--- src/rtl/fifo_wr_arbiter_if.sv ---
// Bundle of requester, FIFO write-port and status signals around the write arbiter.
// Latency: none (wires only).
// Backpressure: req_ready per requester, fifo_full/fifo_afull from the FIFO.
interface fifo_wr_arbiter_if #(
  parameter int NUM_REQ    = 4,
  parameter int DATA_WIDTH = 4
);
  localparam int GID_W = $clog2(NUM_REQ);

  logic [NUM_REQ-1:0]            req;
  logic [NUM_REQ*DATA_WIDTH-1:0] req_data;
  logic [NUM_REQ-1:0]            req_last;
  logic [NUM_REQ-1:0]            req_ready;
  logic                          fifo_wr_en;
  logic [DATA_WIDTH-1:0]         fifo_wr_data;
  logic                          fifo_full;
  logic                          fifo_afull;
  logic [GID_W-1:0]              grant_id;
  logic                          busy;

  // master: the arbiter, which owns and drives the FIFO write port
  modport master (
    input  req, req_data, req_last, fifo_full, fifo_afull,
    output req_ready, fifo_wr_en, fifo_wr_data, grant_id, busy
  );

  // slave: requesters plus FIFO, as seen from outside the arbiter
  modport slave (
    output req, req_data, req_last, fifo_full, fifo_afull,
    input  req_ready, fifo_wr_en, fifo_wr_data, grant_id, busy
  );
endinterface

--- src/rtl/fifo_wr_arbiter.sv ---
// Round-robin arbiter sharing one FIFO write port, grant held per packet or burst limit.
// Latency: grant one cycle after request in IDLE; data zero-latency pass-through in XFER.
// Backpressure: fifo_full stalls beats (grant held); fifo_afull blocks new grants only.
module fifo_wr_arbiter #(
  parameter int NUM_REQ    = 4,
  parameter int DATA_WIDTH = 4,
  parameter int MAX_BURST  = 8
) (
  input logic              clk,
  input logic              rst,
  fifo_wr_arbiter_if.master bus
);
  localparam int GID_W = $clog2(NUM_REQ);
  localparam int CNT_W = $clog2(MAX_BURST + 1);

  typedef enum logic {
    IDLE = 1'b0,
    XFER = 1'b1
  } state_t;

  state_t             state_q;
  state_t             state_d;
  logic [GID_W-1:0]   grant_q;
  logic [GID_W-1:0]   rr_ptr_q;
  logic [CNT_W-1:0]   beat_cnt_q;

  logic               win_vld;
  logic [GID_W-1:0]   win_id;
  logic [GID_W-1:0]   idx;
  logic               accept;
  logic               last_beat;
  logic [NUM_REQ-1:0] ready;
  logic               wr_en;
  logic [DATA_WIDTH-1:0] wr_data;

  // Round-robin search starting just above rr_ptr; the loop runs farthest-first so
  // the nearest pending requester is the one left in win_id.
  always_comb begin
    win_vld = 1'b0;
    win_id  = '0;
    idx     = '0;
    for (int i = NUM_REQ; i >= 1; i--) begin
      idx = GID_W'((int'(rr_ptr_q) + i) % NUM_REQ);
      if (bus.req[idx]) begin
        win_vld = 1'b1;
        win_id  = idx;
      end
    end
  end

  // The beat accepted now is the one that fills the burst allowance.
  assign last_beat = (beat_cnt_q == CNT_W'(MAX_BURST - 1));

  // Next state plus combinational handshake; data is zeroed whenever nothing is written.
  always_comb begin
    state_d = state_q;
    ready   = '0;
    accept  = 1'b0;
    wr_en   = 1'b0;
    wr_data = '0;
    case (state_q)
      IDLE: begin
        if (win_vld && !bus.fifo_afull) begin
          state_d = XFER;
        end
      end
      XFER: begin
        ready[grant_q] = ~bus.fifo_full;
        accept         = bus.req[grant_q] & ~bus.fifo_full;
        if (accept) begin
          wr_en   = 1'b1;
          wr_data = bus.req_data[int'(grant_q)*DATA_WIDTH +: DATA_WIDTH];
        end
        // Owner dropping req releases without a write; req_last only counts on accepted beats.
        if (!bus.req[grant_q] || (accept && (bus.req_last[grant_q] || last_beat))) begin
          state_d = IDLE;
        end
      end
      default: state_d = IDLE;
    endcase
  end

  // State, owner, round-robin pointer and burst counter.
  always_ff @(posedge clk) begin
    if (rst) begin
      state_q    <= IDLE;
      grant_q    <= '0;
      rr_ptr_q   <= GID_W'(NUM_REQ - 1);
      beat_cnt_q <= '0;
    end else begin
      state_q <= state_d;
      if (state_q == IDLE && state_d == XFER) begin
        grant_q    <= win_id;
        rr_ptr_q   <= win_id;
        beat_cnt_q <= '0;
      end else if (accept) begin
        beat_cnt_q <= beat_cnt_q + CNT_W'(1);
      end
    end
  end

  assign bus.busy         = (state_q == XFER);
  assign bus.grant_id     = grant_q;
  assign bus.req_ready    = ready;
  assign bus.fifo_wr_en   = wr_en;
  assign bus.fifo_wr_data = wr_data;
endmodule

--- src/flat_wrapper.sv ---
// flat-port wrapper written by rule: the top's interface ports become plain ports
module fifo_wr_arbiter_flat 
#(
  parameter int NUM_REQ    = 4,
  parameter int DATA_WIDTH = 4,
  parameter int MAX_BURST  = 8
)
  (clk, rst, bus_req, bus_req_data, bus_req_last, bus_fifo_full, bus_fifo_afull, bus_req_ready, bus_fifo_wr_en, bus_fifo_wr_data, bus_grant_id, bus_busy);
  fifo_wr_arbiter_if #(.NUM_REQ(NUM_REQ), .DATA_WIDTH(DATA_WIDTH)) bus_i ();
  input logic clk;
  input logic rst;
  input wire logic [$bits(bus_i.req)-1:0] bus_req;
  input wire logic [$bits(bus_i.req_data)-1:0] bus_req_data;
  input wire logic [$bits(bus_i.req_last)-1:0] bus_req_last;
  input wire logic [$bits(bus_i.fifo_full)-1:0] bus_fifo_full;
  input wire logic [$bits(bus_i.fifo_afull)-1:0] bus_fifo_afull;
  output wire logic [$bits(bus_i.req_ready)-1:0] bus_req_ready;
  output wire logic [$bits(bus_i.fifo_wr_en)-1:0] bus_fifo_wr_en;
  output wire logic [$bits(bus_i.fifo_wr_data)-1:0] bus_fifo_wr_data;
  output wire logic [$bits(bus_i.grant_id)-1:0] bus_grant_id;
  output wire logic [$bits(bus_i.busy)-1:0] bus_busy;
  assign bus_i.req = bus_req;
  assign bus_i.req_data = bus_req_data;
  assign bus_i.req_last = bus_req_last;
  assign bus_i.fifo_full = bus_fifo_full;
  assign bus_i.fifo_afull = bus_fifo_afull;
  assign bus_req_ready = bus_i.req_ready;
  assign bus_fifo_wr_en = bus_i.fifo_wr_en;
  assign bus_fifo_wr_data = bus_i.fifo_wr_data;
  assign bus_grant_id = bus_i.grant_id;
  assign bus_busy = bus_i.busy;
  fifo_wr_arbiter #(.NUM_REQ(NUM_REQ), .DATA_WIDTH(DATA_WIDTH), .MAX_BURST(MAX_BURST)) u_core (.clk(clk), .rst(rst), .bus(bus_i));
endmodule
--- config.mk ---
export PLATFORM = asap7
export DESIGN_NAME = fifo_wr_arbiter_flat
export DESIGN_NICKNAME = d
export VERILOG_FILES = /design/src/rtl/fifo_wr_arbiter_if.sv /design/src/rtl/fifo_wr_arbiter.sv /design/src/flat_wrapper.sv
export SDC_FILE = /design/constraint.sdc
export NUM_CORES = 1
export LEC_CHECK = 0
export ABC_AREA = 1
export BUFFER_PORTS_ARGS = -buffer_cell BUFx4_ASAP7_75t_R
export CORE_MARGIN = 1
export CORE_UTILIZATION = 45
export CORNER = BC
export DETAILED_ROUTE_END_ITERATION = 8
export PLACE_DENSITY_LB_ADDON = 0.25
export SYNTH_ARGS = -nofsm -noshare
export SYNTH_HDL_FRONTEND = slang
export SYNTH_SLANG_ARGS = --single-unit
--- constraint.sdc ---
# times in ps, capacitances in fF
create_clock -name clk -period 180 [get_ports clk]
set_input_delay 18 -clock clk [delete_from_list [all_inputs] [get_ports clk]]
set_output_delay 18 -clock clk [all_outputs]
set_load 5 [all_outputs]
--- asap7_excerpts/config.mk ---
# Some lines of asap7/config.mk
# The design's config.mk overrides what is set with ?=.
export DONT_USE_CELLS          = *x1p*_ASAP7* *xp*_ASAP7*
export DONT_USE_CELLS          += SDF* ICG*
export IO_PLACER_H             ?= M4
export IO_PLACER_V             ?= M5
export MIN_ROUTING_LAYER       ?= M2
export MIN_CLK_ROUTING_LAYER   ?= M4
export MAX_ROUTING_LAYER       ?= M7
--- asap7_excerpts/tech.lef ---
# Some lines of asap7/lef/asap7_tech_1x_201209.lef
LAYER M2
  TYPE ROUTING ;
  DIRECTION HORIZONTAL ;
  WIDTH 0.018 ;
  PITCH 0.045 0.036 ;
END M2
LAYER M3
  TYPE ROUTING ;
  DIRECTION VERTICAL ;
  PITCH 0.036 ;
  WIDTH 0.018 ;
END M3
LAYER M4
  TYPE ROUTING ;
  DIRECTION HORIZONTAL ;
  PITCH 0.048 ;
  WIDTH 0.024 ;
END M4
LAYER M5
  TYPE ROUTING ;
  DIRECTION VERTICAL ;
  PITCH 0.048 ;
  WIDTH 0.024 ;
END M5
LAYER M6
  TYPE ROUTING ;
  DIRECTION HORIZONTAL ;
  PITCH 0.064 ;
  WIDTH 0.032 ;
END M6
LAYER M7
  TYPE ROUTING ;
  DIRECTION VERTICAL ;
  PITCH 0.064 ;
  WIDTH 0.032 ;
  TYPE ROUTING ;
  DIRECTION VERTICAL ;
END M7
# Some lines of asap7/lef/asap7sc7p5t_28_R_1x_220121a.lef
SITE asap7sc7p5t
  CLASS CORE ;
  SIZE 0.054 BY 0.270 ;
END asap7sc7p5t
--- asap7_excerpts/setRC.tcl ---
# Some lines of asap7/setRC.tcl
# kohm/um and fF/um, for estimates until the routed wires are extracted.
set_layer_rc -layer M2 -resistance 4.62311E-02 -capacitance 1.84542E-01
set_layer_rc -layer M3 -resistance 3.63251E-02 -capacitance 1.53955E-01
set_layer_rc -layer M4 -resistance 2.03083E-02 -capacitance 1.89434E-01
set_layer_rc -layer M5 -resistance 1.93005E-02 -capacitance 1.71593E-01
set_layer_rc -layer M6 -resistance 1.18619E-02 -capacitance 1.76146E-01
set_layer_rc -layer M7 -resistance 1.25311E-02 -capacitance 1.47030E-01
set_wire_rc -signal -resistance 3.23151E-02 -capacitance 1.73323E-01
set_wire_rc -clock -resistance 5.13971E-02 -capacitance 1.44549E-01
--- asap7_excerpts/cells.lib ---
/* An excerpt, not the whole library; the values are those that the flow read. Cells: for some kinds
   of gate, the type with the most instances after synthesis (run 1). Some cells of the worst setup
   path after layout (run 1) are included. Delay tables are given for some arcs of that path. All
   files have the units and conditions of the first. Other cells, attributes and tables are omitted.
   */
/* asap7/lib/NLDM/asap7sc7p5t_AO_RVT_FF_nldm_211120.lib.gz */
library (asap7sc7p5t_AO_RVT_FF_nldm_211120) {
  delay_model : table_lookup;
  capacitive_load_unit (1,ff);
  leakage_power_unit : "1pW";
  time_unit : "1ps";
  voltage_unit : "1V";
  nom_temperature : 0;
  nom_voltage : 0.77;
  operating_conditions (PVT_0P77V_0C) {
    process : 1;
    temperature : 0;
    voltage : 0.77;
  }
  cell (AOI21x1_ASAP7_75t_R) {
    area : 0.11664;
    leakage_power () {
      value : 80.7926;
    }
    pin (Y) {
      direction : output;
      function : "(!A1 * !B) + (!A2 * !B)";
    }
    pin (A1) {
      direction : input;
      capacitance : 1.23979;
      rise_capacitance : 1.22328;
      fall_capacitance : 1.23979;
    }
    pin (A2) {
      direction : input;
      capacitance : 1.08977;
      rise_capacitance : 1.08884;
      fall_capacitance : 1.08977;
    }
    pin (B) {
      direction : input;
      capacitance : 1.24162;
      rise_capacitance : 1.24162;
      fall_capacitance : 1.23913;
    }
  }
}
/* asap7/lib/NLDM/asap7sc7p5t_SIMPLE_RVT_FF_nldm_211120.lib.gz */
library (asap7sc7p5t_SIMPLE_RVT_FF_nldm_250407) {
  lu_table_template (delay_template_7x7) {
    variable_1 : input_net_transition;
    variable_2 : total_output_net_capacitance;
  }
  cell (NAND2x1_ASAP7_75t_R) {
    area : 0.08748;
    cell_leakage_power : 73.0228;
    leakage_power () {
      value : 73.0228;
    }
    pin (Y) {
      direction : output;
      function : "(!A) + (!B)";
    }
    pin (A) {
      direction : input;
      capacitance : 1.07898;
      rise_capacitance : 1.07898;
      fall_capacitance : 1.04531;
    }
    pin (B) {
      direction : input;
      capacitance : 1.08055;
      rise_capacitance : 1.07894;
      fall_capacitance : 1.08055;
    }
  }
  cell (NAND2x2_ASAP7_75t_R) {
    area : 0.1458;
    pin (Y) {
      direction : output;
      function : "(!A) + (!B)";
      timing () {
        related_pin : "A";
        timing_sense : negative_unate;
        timing_type : combinational;
        cell_fall (delay_template_7x7) {
          index_1 ("5, 10, 20, 40, 80, 160, 320");
          index_2 ("1.44, 2.88, 5.76, 11.52, 23.04, 46.08, 92.16");
          values ( \
            "5.64315, 7.15703, 10.1113, 15.9659, 27.6464, 50.9501, 97.5674", \
            "6.47203, 8.15721, 11.1602, 17.0432, 28.7303, 52.0622, 98.6618", \
            "7.55502, 9.50071, 12.9205, 19.0294, 30.757, 54.0853, 100.771", \
            "8.84472, 11.3247, 15.4334, 22.4071, 34.7201, 58.1157, 104.785", \
            "9.82737, 13.1816, 18.6241, 27.1977, 41.3642, 66.0782, 112.858", \
            "9.48937, 14.1898, 21.6248, 33.0977, 50.7967, 79.3096, 128.75", \
            "6.15772, 12.6646, 22.8923, 38.6075, 62.0056, 97.6461, 154.945" \
          );
        }
      }
    }
    pin (A) {
      direction : input;
      capacitance : 2.09909;
      rise_capacitance : 2.09909;
      fall_capacitance : 2.03619;
    }
    pin (B) {
      direction : input;
      capacitance : 2.22176;
      rise_capacitance : 2.21795;
      fall_capacitance : 2.22176;
    }
  }
  cell (NOR2x1_ASAP7_75t_R) {
    area : 0.08748;
    cell_leakage_power : 45.8729;
    leakage_power () {
      value : 45.8729;
    }
    pin (Y) {
      direction : output;
      function : "(!A * !B)";
    }
    pin (A) {
      direction : input;
      capacitance : 1.08944;
      rise_capacitance : 1.05275;
      fall_capacitance : 1.08944;
    }
    pin (B) {
      direction : input;
      capacitance : 1.10419;
      rise_capacitance : 1.10419;
      fall_capacitance : 1.10223;
    }
  }
  cell (NOR2x2_ASAP7_75t_R) {
    area : 0.1458;
    pin (Y) {
      direction : output;
      function : "(!A * !B)";
      timing () {
        related_pin : "A";
        timing_sense : negative_unate;
        timing_type : combinational;
        cell_rise (delay_template_7x7) {
          index_1 ("5, 10, 20, 40, 80, 160, 320");
          index_2 ("1.44, 2.88, 5.76, 11.52, 23.04, 46.08, 92.16");
          values ( \
            "6.8297, 8.7579, 12.5229, 19.9704, 34.7929, 64.4084, 123.62", \
            "8.0315, 10.0268, 13.8147, 21.2859, 36.1249, 65.7731, 124.969", \
            "9.58337, 11.9701, 16.1739, 23.7155, 38.6001, 68.2467, 127.481", \
            "11.6661, 14.6001, 19.6314, 28.2149, 43.3857, 73.1102, 132.35", \
            "14.1402, 18.0453, 24.4266, 34.8936, 52.2971, 82.6742, 142.055", \
            "16.9904, 22.2108, 30.758, 44.065, 65.2626, 100.323, 161.283", \
            "20.6604, 27.5909, 38.731, 56.3035, 83.4551, 126.25, 196.536" \
          );
        }
      }
    }
    pin (A) {
      direction : input;
      capacitance : 2.10831;
      rise_capacitance : 2.03878;
      fall_capacitance : 2.10831;
    }
    pin (B) {
      direction : input;
      capacitance : 2.22658;
      rise_capacitance : 2.22658;
      fall_capacitance : 2.22236;
    }
  }
}
/* asap7/lib/NLDM/asap7sc7p5t_SEQ_RVT_FF_nldm_220123.lib */
library (asap7sc7p5t_SEQ_RVT_FF_nldm_220123) {
  lu_table_template (delay_template_7x7) {
    variable_1 : input_net_transition;
    variable_2 : total_output_net_capacitance;
  }
  cell (DFFHQNx2_ASAP7_75t_R) {
    area : 0.30618;
    pin (QN) {
      direction : output;
      function : "IQN";
      timing () {
        related_pin : "CLK";
        timing_sense : non_unate;
        timing_type : rising_edge;
        cell_fall (delay_template_7x7) {
          index_1 ("5, 10, 20, 40, 80, 160, 320");
          index_2 ("1.44, 2.88, 5.76, 11.52, 23.04, 46.08, 92.16");
          values ( \
            "39.9083, 43.9944, 50.5164, 60.307, 76.102, 104.324, 158.391", \
            "41.4538, 45.5373, 52.0612, 61.8517, 77.669, 105.848, 159.919", \
            "44.188, 48.2708, 54.794, 64.5851, 80.403, 108.583, 162.654", \
            "48.1432, 52.2227, 58.7419, 68.5314, 84.3531, 112.534, 166.609", \
            "53.3144, 57.3981, 63.9267, 73.7042, 89.5405, 117.754, 171.809", \
            "59.9845, 64.0592, 70.5744, 80.354, 96.1821, 124.364, 178.501", \
            "68.22, 72.2877, 78.7983, 88.5969, 104.403, 132.608, 186.727" \
          );
        }
      }
    }
    pin (CLK) {
      direction : input;
      capacitance : 0.521959;
      rise_capacitance : 0.517415;
      fall_capacitance : 0.521959;
    }
    pin (D) {
      direction : input;
      capacitance : 0.621553;
      rise_capacitance : 0.621553;
      fall_capacitance : 0.619432;
    }
    ff (IQN,IQNN) {
      clocked_on : "CLK";
      next_state : "!D";
    }
  }
}
# ---- Cells and area after synthesis (run 1), for the excerpt's cell types
# cell count total_area_um2
set synth_cell_usage {}
lappend synth_cell_usage {NOR2x1 17 1.487}
lappend synth_cell_usage {NAND2x1 14 1.225}
lappend synth_cell_usage {AOI21x1 10 1.166}
lappend synth_cell_usage {NAND2x2 5 0.729}
lappend synth_cell_usage {NOR2x2 3 0.437}
lappend synth_cell_usage {{other types (21)} 71 8.806}
lappend synth_cell_usage {{all cells} 120 13.851}

# ---- Worst setup path after layout (run 1), arc by arc
# With extracted wires. A load is pins plus wire; the timer also models wire resistance, so a delay can differ from the table's value at that load.
dict set report layout_launch {
  path_kind {register to output}
  launch_clock_arrival_ps 27.8
}
# cell arc edges input_wire_delay_ps in_slew_ps fanout load_fF arc_delay_ps out_arrival_ps
set layout_path_arcs {}
lappend layout_path_arcs {DFFHQNx2 CLK->QN rise->fall 0.0 12.8 4 6.42 53.8 81.6}
lappend layout_path_arcs {BUFx6f A->Y fall->fall 0.3 30.9 1 2.18 18.4 100.3}
lappend layout_path_arcs {NOR2x2 A->Y fall->rise 0.2 6.1 2 1.86 7.6 108.1}
lappend layout_path_arcs {NAND2x1 B->Y rise->fall 0.1 11.0 1 1.45 8.2 116.4}
lappend layout_path_arcs {NAND3x1 B->Y fall->rise 0.1 10.4 2 2.98 17.2 133.7}
lappend layout_path_arcs {NAND2x2 A->Y rise->fall 0.2 27.4 2 2.89 10.1 144.0}
lappend layout_path_arcs {INVx3 A->Y fall->rise 0.3 15.5 6 4.63 10.1 154.4}
lappend layout_path_arcs {OA21x2 B->Y rise->rise 0.9 14.1 1 1.52 18.0 173.2}
lappend layout_path_arcs {BUFx6f A->Y rise->rise 0.2 9.0 1 5.27 13.6 186.9}
dict set report layout_capture {
  arrival_ps 187.5
  required_time_ps 162.0
  path_slack_ps -25.5
}

==> results of run 1 <==
registers in the layout, summed over array words and instances (netlist names):
register,cells
u_core.beat_cnt_q,4
u_core.bus.grant_id,2
u_core.bus.busy,1
u_core.rr_ptr_q,2
stage by stage:
stage          cell area [um^2]  TNS (ps)  power, W  hold WS [ps]  util, %
2_1_floorplan              14.0     -21.4  0.000277          22.0        -
3_3_place_gp               20.1         0  0.000343          34.2     67.7
3_5_place_dp               20.1         0  0.000345          34.4     67.7
4_1_cts                    21.0      -126  0.000407          3.14     70.4
5_1_grt                    21.2      -152  0.000428          2.33     71.1
6_report                   21.2      -118  0.000415          2.37     71.1
power by group:
part | switching, W | leakage (nW) | internal, W
clock network | 0.0000264 | 0.174 | 0.0000294
logic | 0.000139 | 13.2 | 0.000123
registers | 0.0000102 | 1.51 | 0.0000874
total | 0.000176 | 14.9 | 0.000239
cells in the final DEF (no fill, tap or decap), types with 5 or more instances in the layout:
cell | netlist | routed
DFFHQNx1 | 9 | 7
NOR2x2 | 3 | 6
BUFx6f | 1 | 6
INVx1 | 10 | 9
AND2x2 | 8 | 5
BUFx4 | 0 | 34
AOI21x1 | 10 | 10
BUFx3 | 0 | 12
NAND2x1 | 14 | 14
AO22x1 | 8 | 8
NOR2x1 | 17 | 14
OAI21x1 | 6 | 6
OA21x2 | 7 | 7
NAND2x2 | 5 | 5
area by class of cell:
type | instances | share of cell area (%)
inverter | 16 | 4.41
clock buffer | 4 | 1.38
multi-input combinational | 93 | 49.6
timing repair buffer | 54 | 26.6
sequential | 9 | 12.5
tap | 40 | 5.51
layer usage:
layer  track usage, %  wire [um]  part of all wire [%]  vias to the layer above
M2               15.9        122                    37                      599
M3               15.9        167                    51                       60
M7                  0          0                     0                        -
M5               1.54          8                   2.4                        0
M6                  0          0                     0                        0
M4               2.30         30                   9.1                       10
M1                  -          -                     -                      508
final timing paths:
kind / startpoint / to / cells past startpoint / slack, ps
max: u_core.bus.grant_id[0] / bus_fifo_wr_data[0] / 8 / -26
min: rst / u_core.bus.busy / 2 / 2
max reg2reg: u_core.bus.grant_id[1] / u_core.beat_cnt_q[2] / 7 / 4
min reg2reg: u_core.beat_cnt_q[0] / u_core.beat_cnt_q[0] / 1 / 48
what timing repair did:
item | 4_1_cts | 5_1_grt
pin swaps | 5 | 10
gates cloned | 0 | 0
endpoints found under the setup margin | 5 | 12
setup buffers | 2 | 3
gates resized for setup | 10 | 5
kinds of logic (layout without fill, tap and decap cells):
kind of cell,count (synthesis),after routing,synth area share (%)
flops,9,9,18.9
compound gates,38,38,32.4
buf+inv,18,74,7.89
simple gates,53,53,38.4
xor+xnor,2,2,2.32
critical path, stage by stage (launching register included):
cell,delay (ps)
DFFHQNx2,54
BUFx6f,18
NOR2x2,8
NAND2x1,8
NAND3x1,17
NAND2x2,10
INVx3,10
OA21x2,18
BUFx6f,14
==> impl.org, run 1 <==
** Synth
- Register bit count reported by yosys :: 9
- In the synthesized netlist the async set-or-reset flop fraction comes to 0%.
- Synth top area cells :: DFFHQNx1 19%, NOR2x1 11%, NAND2x1 8.8%, AOI21x1 8.4%, AO22x1 7.6%
- The synthesized netlist contains 26 unique library cells.
- Most common library cells after synthesis :: 17 x NOR2x1, 14 x NAND2x1, 10 x AOI21x1, 10 x INVx1, 9 x DFFHQNx1
- In this run the cell area of the synthesized design comes to about 14 um^2.
- Primary flip-flop cell chosen by synthesis mapping :: DFFHQNx1
- Synthesis produced a netlist whose cell count is 120.
- Most repeated cell in the gate-level netlist after synthesis :: NOR2x1
- For this run, the number of Yosys warnings is 1.
- A synthesized cell averages ~0.12 um^2.
- For this run, the register share of the synthesized area comes to 18.9%.
- Synthesized netlist net count :: between 100 and 150
- Of all cell types, the one taking the most synthesized area is DFFHQNx1.
- In this run the biggest area consumer among cell types represents between 10% and 20% of the synthesized area.

** GRT
- Final global-route overflow total :: 0
- Global routing consumed, over all layers together, under 10% of the routing resources.
- The via count of the first global-routing pass came to ~1,200.
- Largest net degree at the start of global routing :: 9
- The first global-routing pass estimated roughly 560 um of wire.

** Power and ir drop
- Leak :: approximately 15 nW
- In this run the power density over the cells is 19,600 nW/um^2.
- The worst-case IR drop observed on VDD is roughly 8.8 mV.

** STA
- Shortest clock period the worst path allows after layout :: between 200 and 250 ps
- Across all setup checks in the final design, the least slack found is -25.5 ps.
- Clock Skews :: between 1 and 1.5 ps
- Final setup vio count :: 5
- Slew at the pin closest to its max-slew limit :: about 41 ps
- In this run the tightest slew margin relative to its limit is 87.3%.
- In the finished design, the share of the clock period the worst path needs comes to 114%.
- Max Clk Rate :: ~4900 MHz
- Final Slew Violations :: 0
- Setup repair after global routing missed its margin :: yes
- The hold violation count in the final report was 0.

** Cells and area
- Layout-stage area growth over the synthesis result :: 52.7%
- Registers take roughly 2.7 um^2.
- Footprint of the multi-input gates :: between 10 and 15 um^2
- Share of cells above drive strength 1 :: a little under three fifths
- The finished layout holds ~220 standard cells, fillers aside.
- The number of antenna diodes in the final layout is 0.
- The layout has between 150 and 200 filler cells.
- Final layout net count :: 205

** Clock tree
- Cts bufs inserted :: 3
- Clock transition at the registers of the reported paths :: ~13 ps
- For the worst-skew pair, the clock arrives at the later sink with an insertion delay of around 28 ps.
- The longest clock path from root to sink contains 2 buffers.
- Clock sink count :: 9
- Number of H-tree branching levels :: 1
- The tree is rooted in a BUFx2.
- For this design, the CTS-stage hold fixing added 0 buffers.
- Clock tree from TritonCTS :: done

** Floorplan
- Die height :: 7.55 um
- For this configuration, the core starts out at a cell density of 46.6%.
- From left edge to right edge, the die measures ~7.5 um.
- The core region is 29.7 um^2.
- The floorplan has 20 rows.
- The floorplan step defined a die boundary enclosing around 57 um^2.
- IO Pins :: 40

** Place
- Counting tap cells, the placed design contains a total of about 210 instances.
- GPL Wtd Cong :: 0.500
- Setup slack after placement :: 0.185 ps
- Number of buffer cells added on primary ports :: 39
- Final HPWL from detailed placement :: around 290 um

** Detailed routing
- After detailed routing, the number of vias per cell comes to about 5.4.
- Aggregate routed wire length :: 329 um
- After detailed routing, the number of remaining DRC violations is 0.
- TritonRoute pass-1 iters :: 3
- After detailed routing, the average wire length per cell comes to ~1.5 um.
- Once detail routing completed, the nets flagged for antenna violations numbered 0.
- In this run, the number of DRC markers left after iteration 0 of detailed routing was 15.
- Via count :: approximately 1,200

** Status
- The checks that failed: negative setup slack.
- The run finished, with violations left.

** Worst setup path
- Critical path class :: flip-flop to output pin
- Crit path required time :: ~160 ps
- Crit path max fanout :: 6
- At the worst endpoint, the arrival time is between 150 and 200 ps.
- Endpoint kind of the worst setup timing path :: output pin
- STA classifies the critical path startpoint as a flip-flop.

** Run
- Across the run, the number of max-cap violations was 0.

** Worst hold path
- Path category of the worst min-delay check :: primary input to flip-flop
No activity file was read; power rests on OpenSTA's default activity.
==> inputs of run 2 (changes only) <==
--- a/config.mk
+++ b/config.mk
@@ -11,7 +11,7 @@
 export CORE_UTILIZATION = 45
 export CORNER = BC
 export DETAILED_ROUTE_END_ITERATION = 8
-export PLACE_DENSITY_LB_ADDON = 0.25
+export PLACE_DENSITY = 0.86
 export SYNTH_ARGS = -nofsm -noshare
 export SYNTH_HDL_FRONTEND = slang
 export SYNTH_SLANG_ARGS = --single-unit
==> run 2 against run 1 <==
Against the previous run:
- the run still ends with negative setup slack unresolved
- fmax fell by 0.78%
- clock power grew 0.7%
- global-route usage up 0.17 points
- register-to-register slack worse by 3 ps
- power rose by 3.2%
- non-clock buffer count up 4
- worst hold slack improved by 0.69 ps
- count of clock-buffer cells in the layout unchanged
- routed wire length is 6.7% higher
- critical path depth shrank 1
- critical endpoint unchanged
- largest power group unchanged
==> impl.org, run 2 (synthesis results as in run 1) <==
** Detailed routing
- Wire length the detailed router placed on M2 :: 140 um (+15%)
- The number of remaining DRC errors is 0 (unchanged).
- The count of antenna-violating nets left after detailed routing is 0 (unchanged).
- Routed M4 length :: 24 um (-20%)
- Vias/cell :: 5.55 (+1.9%)
- Routed wirelength normalized by instance count :: 1.60 um (+4.7%)
- Via count :: 1,221 (+3.7%)
- The initial DRC count was 21 (+6).
- The sum of M3 wire segment lengths after detailed routing was 177 um (+6.0%).
- The first-pass iteration count of the detailed router was 2 (-1).
- The final wirelength is 351 um (+6.7%).

** Cells and area
- Relative to the synthesized area, the layout overhead comes to 58.2%.
- Most frequent standard cell in the layout excluding fill and tap cells :: BUFx4
- Fill cell count :: 149 (-5.1%)
- The area of all sequential standard cells is 2.65 um^2 (unchanged).
- Share of cells above drive strength 1 :: 57.8% (+2.1 points)
- The number of flip-flops in the largest register came to 4 (unchanged).
- The final design instance area without fill came to 21.9 um^2 (+3.6%).
- The number of standard cells in the layout, taps in and fillers out is 220 (+1.9%).
- Leaving out fill and tap cells, the most frequent cells in the layout are 32 x BUFx4, 15 x BUFx3, 13 x NOR2x1, 13 x NAND2x1.
- The area of combinational cells with multiple inputs was 10.7 um^2 (+2.2%).
- Total inserted antenna cells :: 0 (unchanged)
- Counting flops per register, the top entry is u_core.beat_cnt_q.
- The number of nets in the layout is 209 (+2.0%).

** STA
- The total count of max-transition violations in the final report is 0 (unchanged).
- Shortest clock period the worst path allows after layout :: 207 ps (+1.61 ps)
- Setup repair after global routing could not meet its margin everywhere.
- Final worst slack :: -27.1 ps (-1.61 ps)
- Number of failing hold endpoints at the final stage :: 0 (unchanged)
- The total of endpoints with negative setup slack in the final report is 7 (+2).
- The share of the clock period used by the worst path after layout was 115% (+0.90 points).
- The worst setup skew after layout came to 1.23 ps (-0.185 ps).
- Rel. slew slack :: 87.3% (about the same)
- Max Clk Rate :: 4830 MHz (-0.78%)
- The transition at the pin with the smallest max-transition slack is 40.5 ps (-0.194 ps).

** Worst setup path
- The arrival time at the worst endpoint was 189 ps (+2 ps).
- Reg-to-reg slack, setup :: 1 ps (-3 ps)
- The endpoint identified for the worst register-to-register timing path is u_core.beat_cnt_q[2].
- Sequence of cells on the critical path :: AND2x4 > AOI22x1 > NAND3x1 > NAND2x2 > INVx3 > OA21x2 > BUFx6f
- Number of buffers and inverters on the critical path :: 2 (-1)
- The required time at the endpoint of the critical path was 162 ps (about the same).
- Startpoint types :: flip-flop
- Critical path class :: flip-flop to output pin
- Following the worst setup path forward leads to its endpoint at bus_fifo_wr_data[0].
- Highest-delay cell along the critical path :: DFFHQNx2
- Worst path max stage delay :: 58 ps (+4 ps)
- The largest fanout on the critical path was 6 (unchanged).
- Launch point of the worst reg-to-reg path :: u_core.bus.grant_id[1]
- The length in cells of the worst reg-to-reg path was 7 (unchanged).
- Endpoint kind of the worst setup timing path :: output pin
- Beginning of the critical path :: u_core.bus.grant_id[1]
- The path length in cells of the critical path is 7 (-1).
- In this design, the largest share of critical-path delay is due to flip-flops.

** Place
- GPL Wtd Cong :: 0.482 (-3.5%)
- The pre-CTS worst setup slack came to -0.204 ps (-0.390 ps).
- The cell area after placement is 20.1 um^2 (unchanged).
- Final HPWL from detailed placement :: 284 um (-1.6%)
- Number of buffer cells added on primary ports :: 39 (unchanged)
- Number of placed instances, taps included :: 209 (unchanged)

** Status
- Violated checks :: negative setup slack
- The run finished, with violations left.

** Floorplan
- Die height :: 7.55 um (unchanged)
- The x dimension of the die came to 7.55 um (unchanged).
- FP Rows :: 20 (unchanged)
- Floorplan die area :: 57.0 um^2 (unchanged)
- The count of pins on the block boundary was 40 (unchanged).
- The core footprint came to 29.7 um^2 (unchanged).
- The initial core utilization was 46.6% (unchanged).

** GRT
- The via count of the first global-routing pass is 1,271 (+2.6%).
- Largest net degree at the start of global routing :: 9 (unchanged)
- Final global-route overflow total :: 0 (unchanged)
- The global-route wire length before repair is 562 um (+0.54%).
- The total routing resource utilization after global routing is 7.56% (+0.17 points).

** Clock tree
- The number of sinks handled by clock tree synthesis came to 9 (unchanged).
- Root cell of the clock tree :: BUFx2
- Clock insertion delay at the later pin of the skew report :: 28 ps (about the same)
- Number of H-tree branching levels :: 1 (unchanged)
- CTS max path bufs :: 2 (unchanged)
- The hold-fix buffer count after cts came to 0 (unchanged).
- Cts bufs inserted :: 3 (unchanged)
- The clock-pin slew of the registers on the worst-case setup and hold paths was 13 ps (about the same).
- Clock tree from TritonCTS :: done

** Power and ir drop
- Leak :: 15.7 nW (+5.7%)
- Total power of the final layout :: 0.000428 W (+3.2%)
- Maximum VDD drop :: 8.91 mV (+1.4%)
- The total power divided by cell area was 19,500 nW/um^2 (-0.34%).

** Worst hold path
- The worst hold path belongs to the class primary input to flip-flop.

** Run
- The count of max-cap constraint violations was 0 (unchanged).
## run 2: what timing repair did
item | in CTS | in global routing
endpoints found under the hold margin | 0 | 0
setup endpoints to repair | 5 | 16
pin swaps | 6 | 7
setup buffers | 3 | 7
gates resized for setup | 14 | 14
## run 2: worst min path at each step
| stage | from | to | slack, ps | cells after the start |
|---|---|---|---|---|
| 2_1_floorplan | bus_fifo_full | u_core.bus.busy | 22 | 2 |
| 3_3_place_gp | rst | u_core.bus.busy | 34 | 2 |
| 4_1_cts | rst | u_core.bus.busy | 3 | 2 |
| 3_5_place_dp | rst | u_core.bus.busy | 34 | 2 |
| 6_report | rst | u_core.bus.busy | 3 | 2 |
| 5_1_grt | rst | u_core.bus.busy | 2 | 2 |
## run 2: area by class of cell
| class | instances | area share, % |
|---|---|---|
| inverter | 16 | 4.26 |
| multi-input combinational | 93 | 48.9 |
| timing repair buffer | 58 | 28.1 |
| sequential | 9 | 12.1 |
| clock buffer | 4 | 1.33 |
| tap | 40 | 5.32 |
## run 2: worst reg2reg max path, stage delays in order, from the launching register on
cell      delay (ps)
DFFHQNx2          58
AND2x4            24
AOI22x1           12
NAND3x1           13
NAND2x2           13
BUFx3             22
AND2x4            16
OA21x2            14
## run 2: metal layers
layer	part of all wire [%]	GRT usage [%]
M3	50	16.1
M5	2.6	2.06
M6	0	0
M4	6.8	2.30
M2	40	16.1
M7	0	0
## run 2: per-stage QoR
stage	util (%)	TNS, ps	hold slack, ps
after floorplan	-	-21.4	22.0
after global placement	67.7	0	34.2
after detailed placement	67.7	-0.562	34.3
after CTS	71.0	-115	2.65
after global routing	73.7	-195	1.64
final	73.7	-136	3.05
## run 2: report_power, final
group          switching, W  leakage, nW  internal [W]
combinational      0.000145         14.0      0.000128
clock             0.0000267        0.174     0.0000294
sequential        0.0000121         1.51     0.0000874
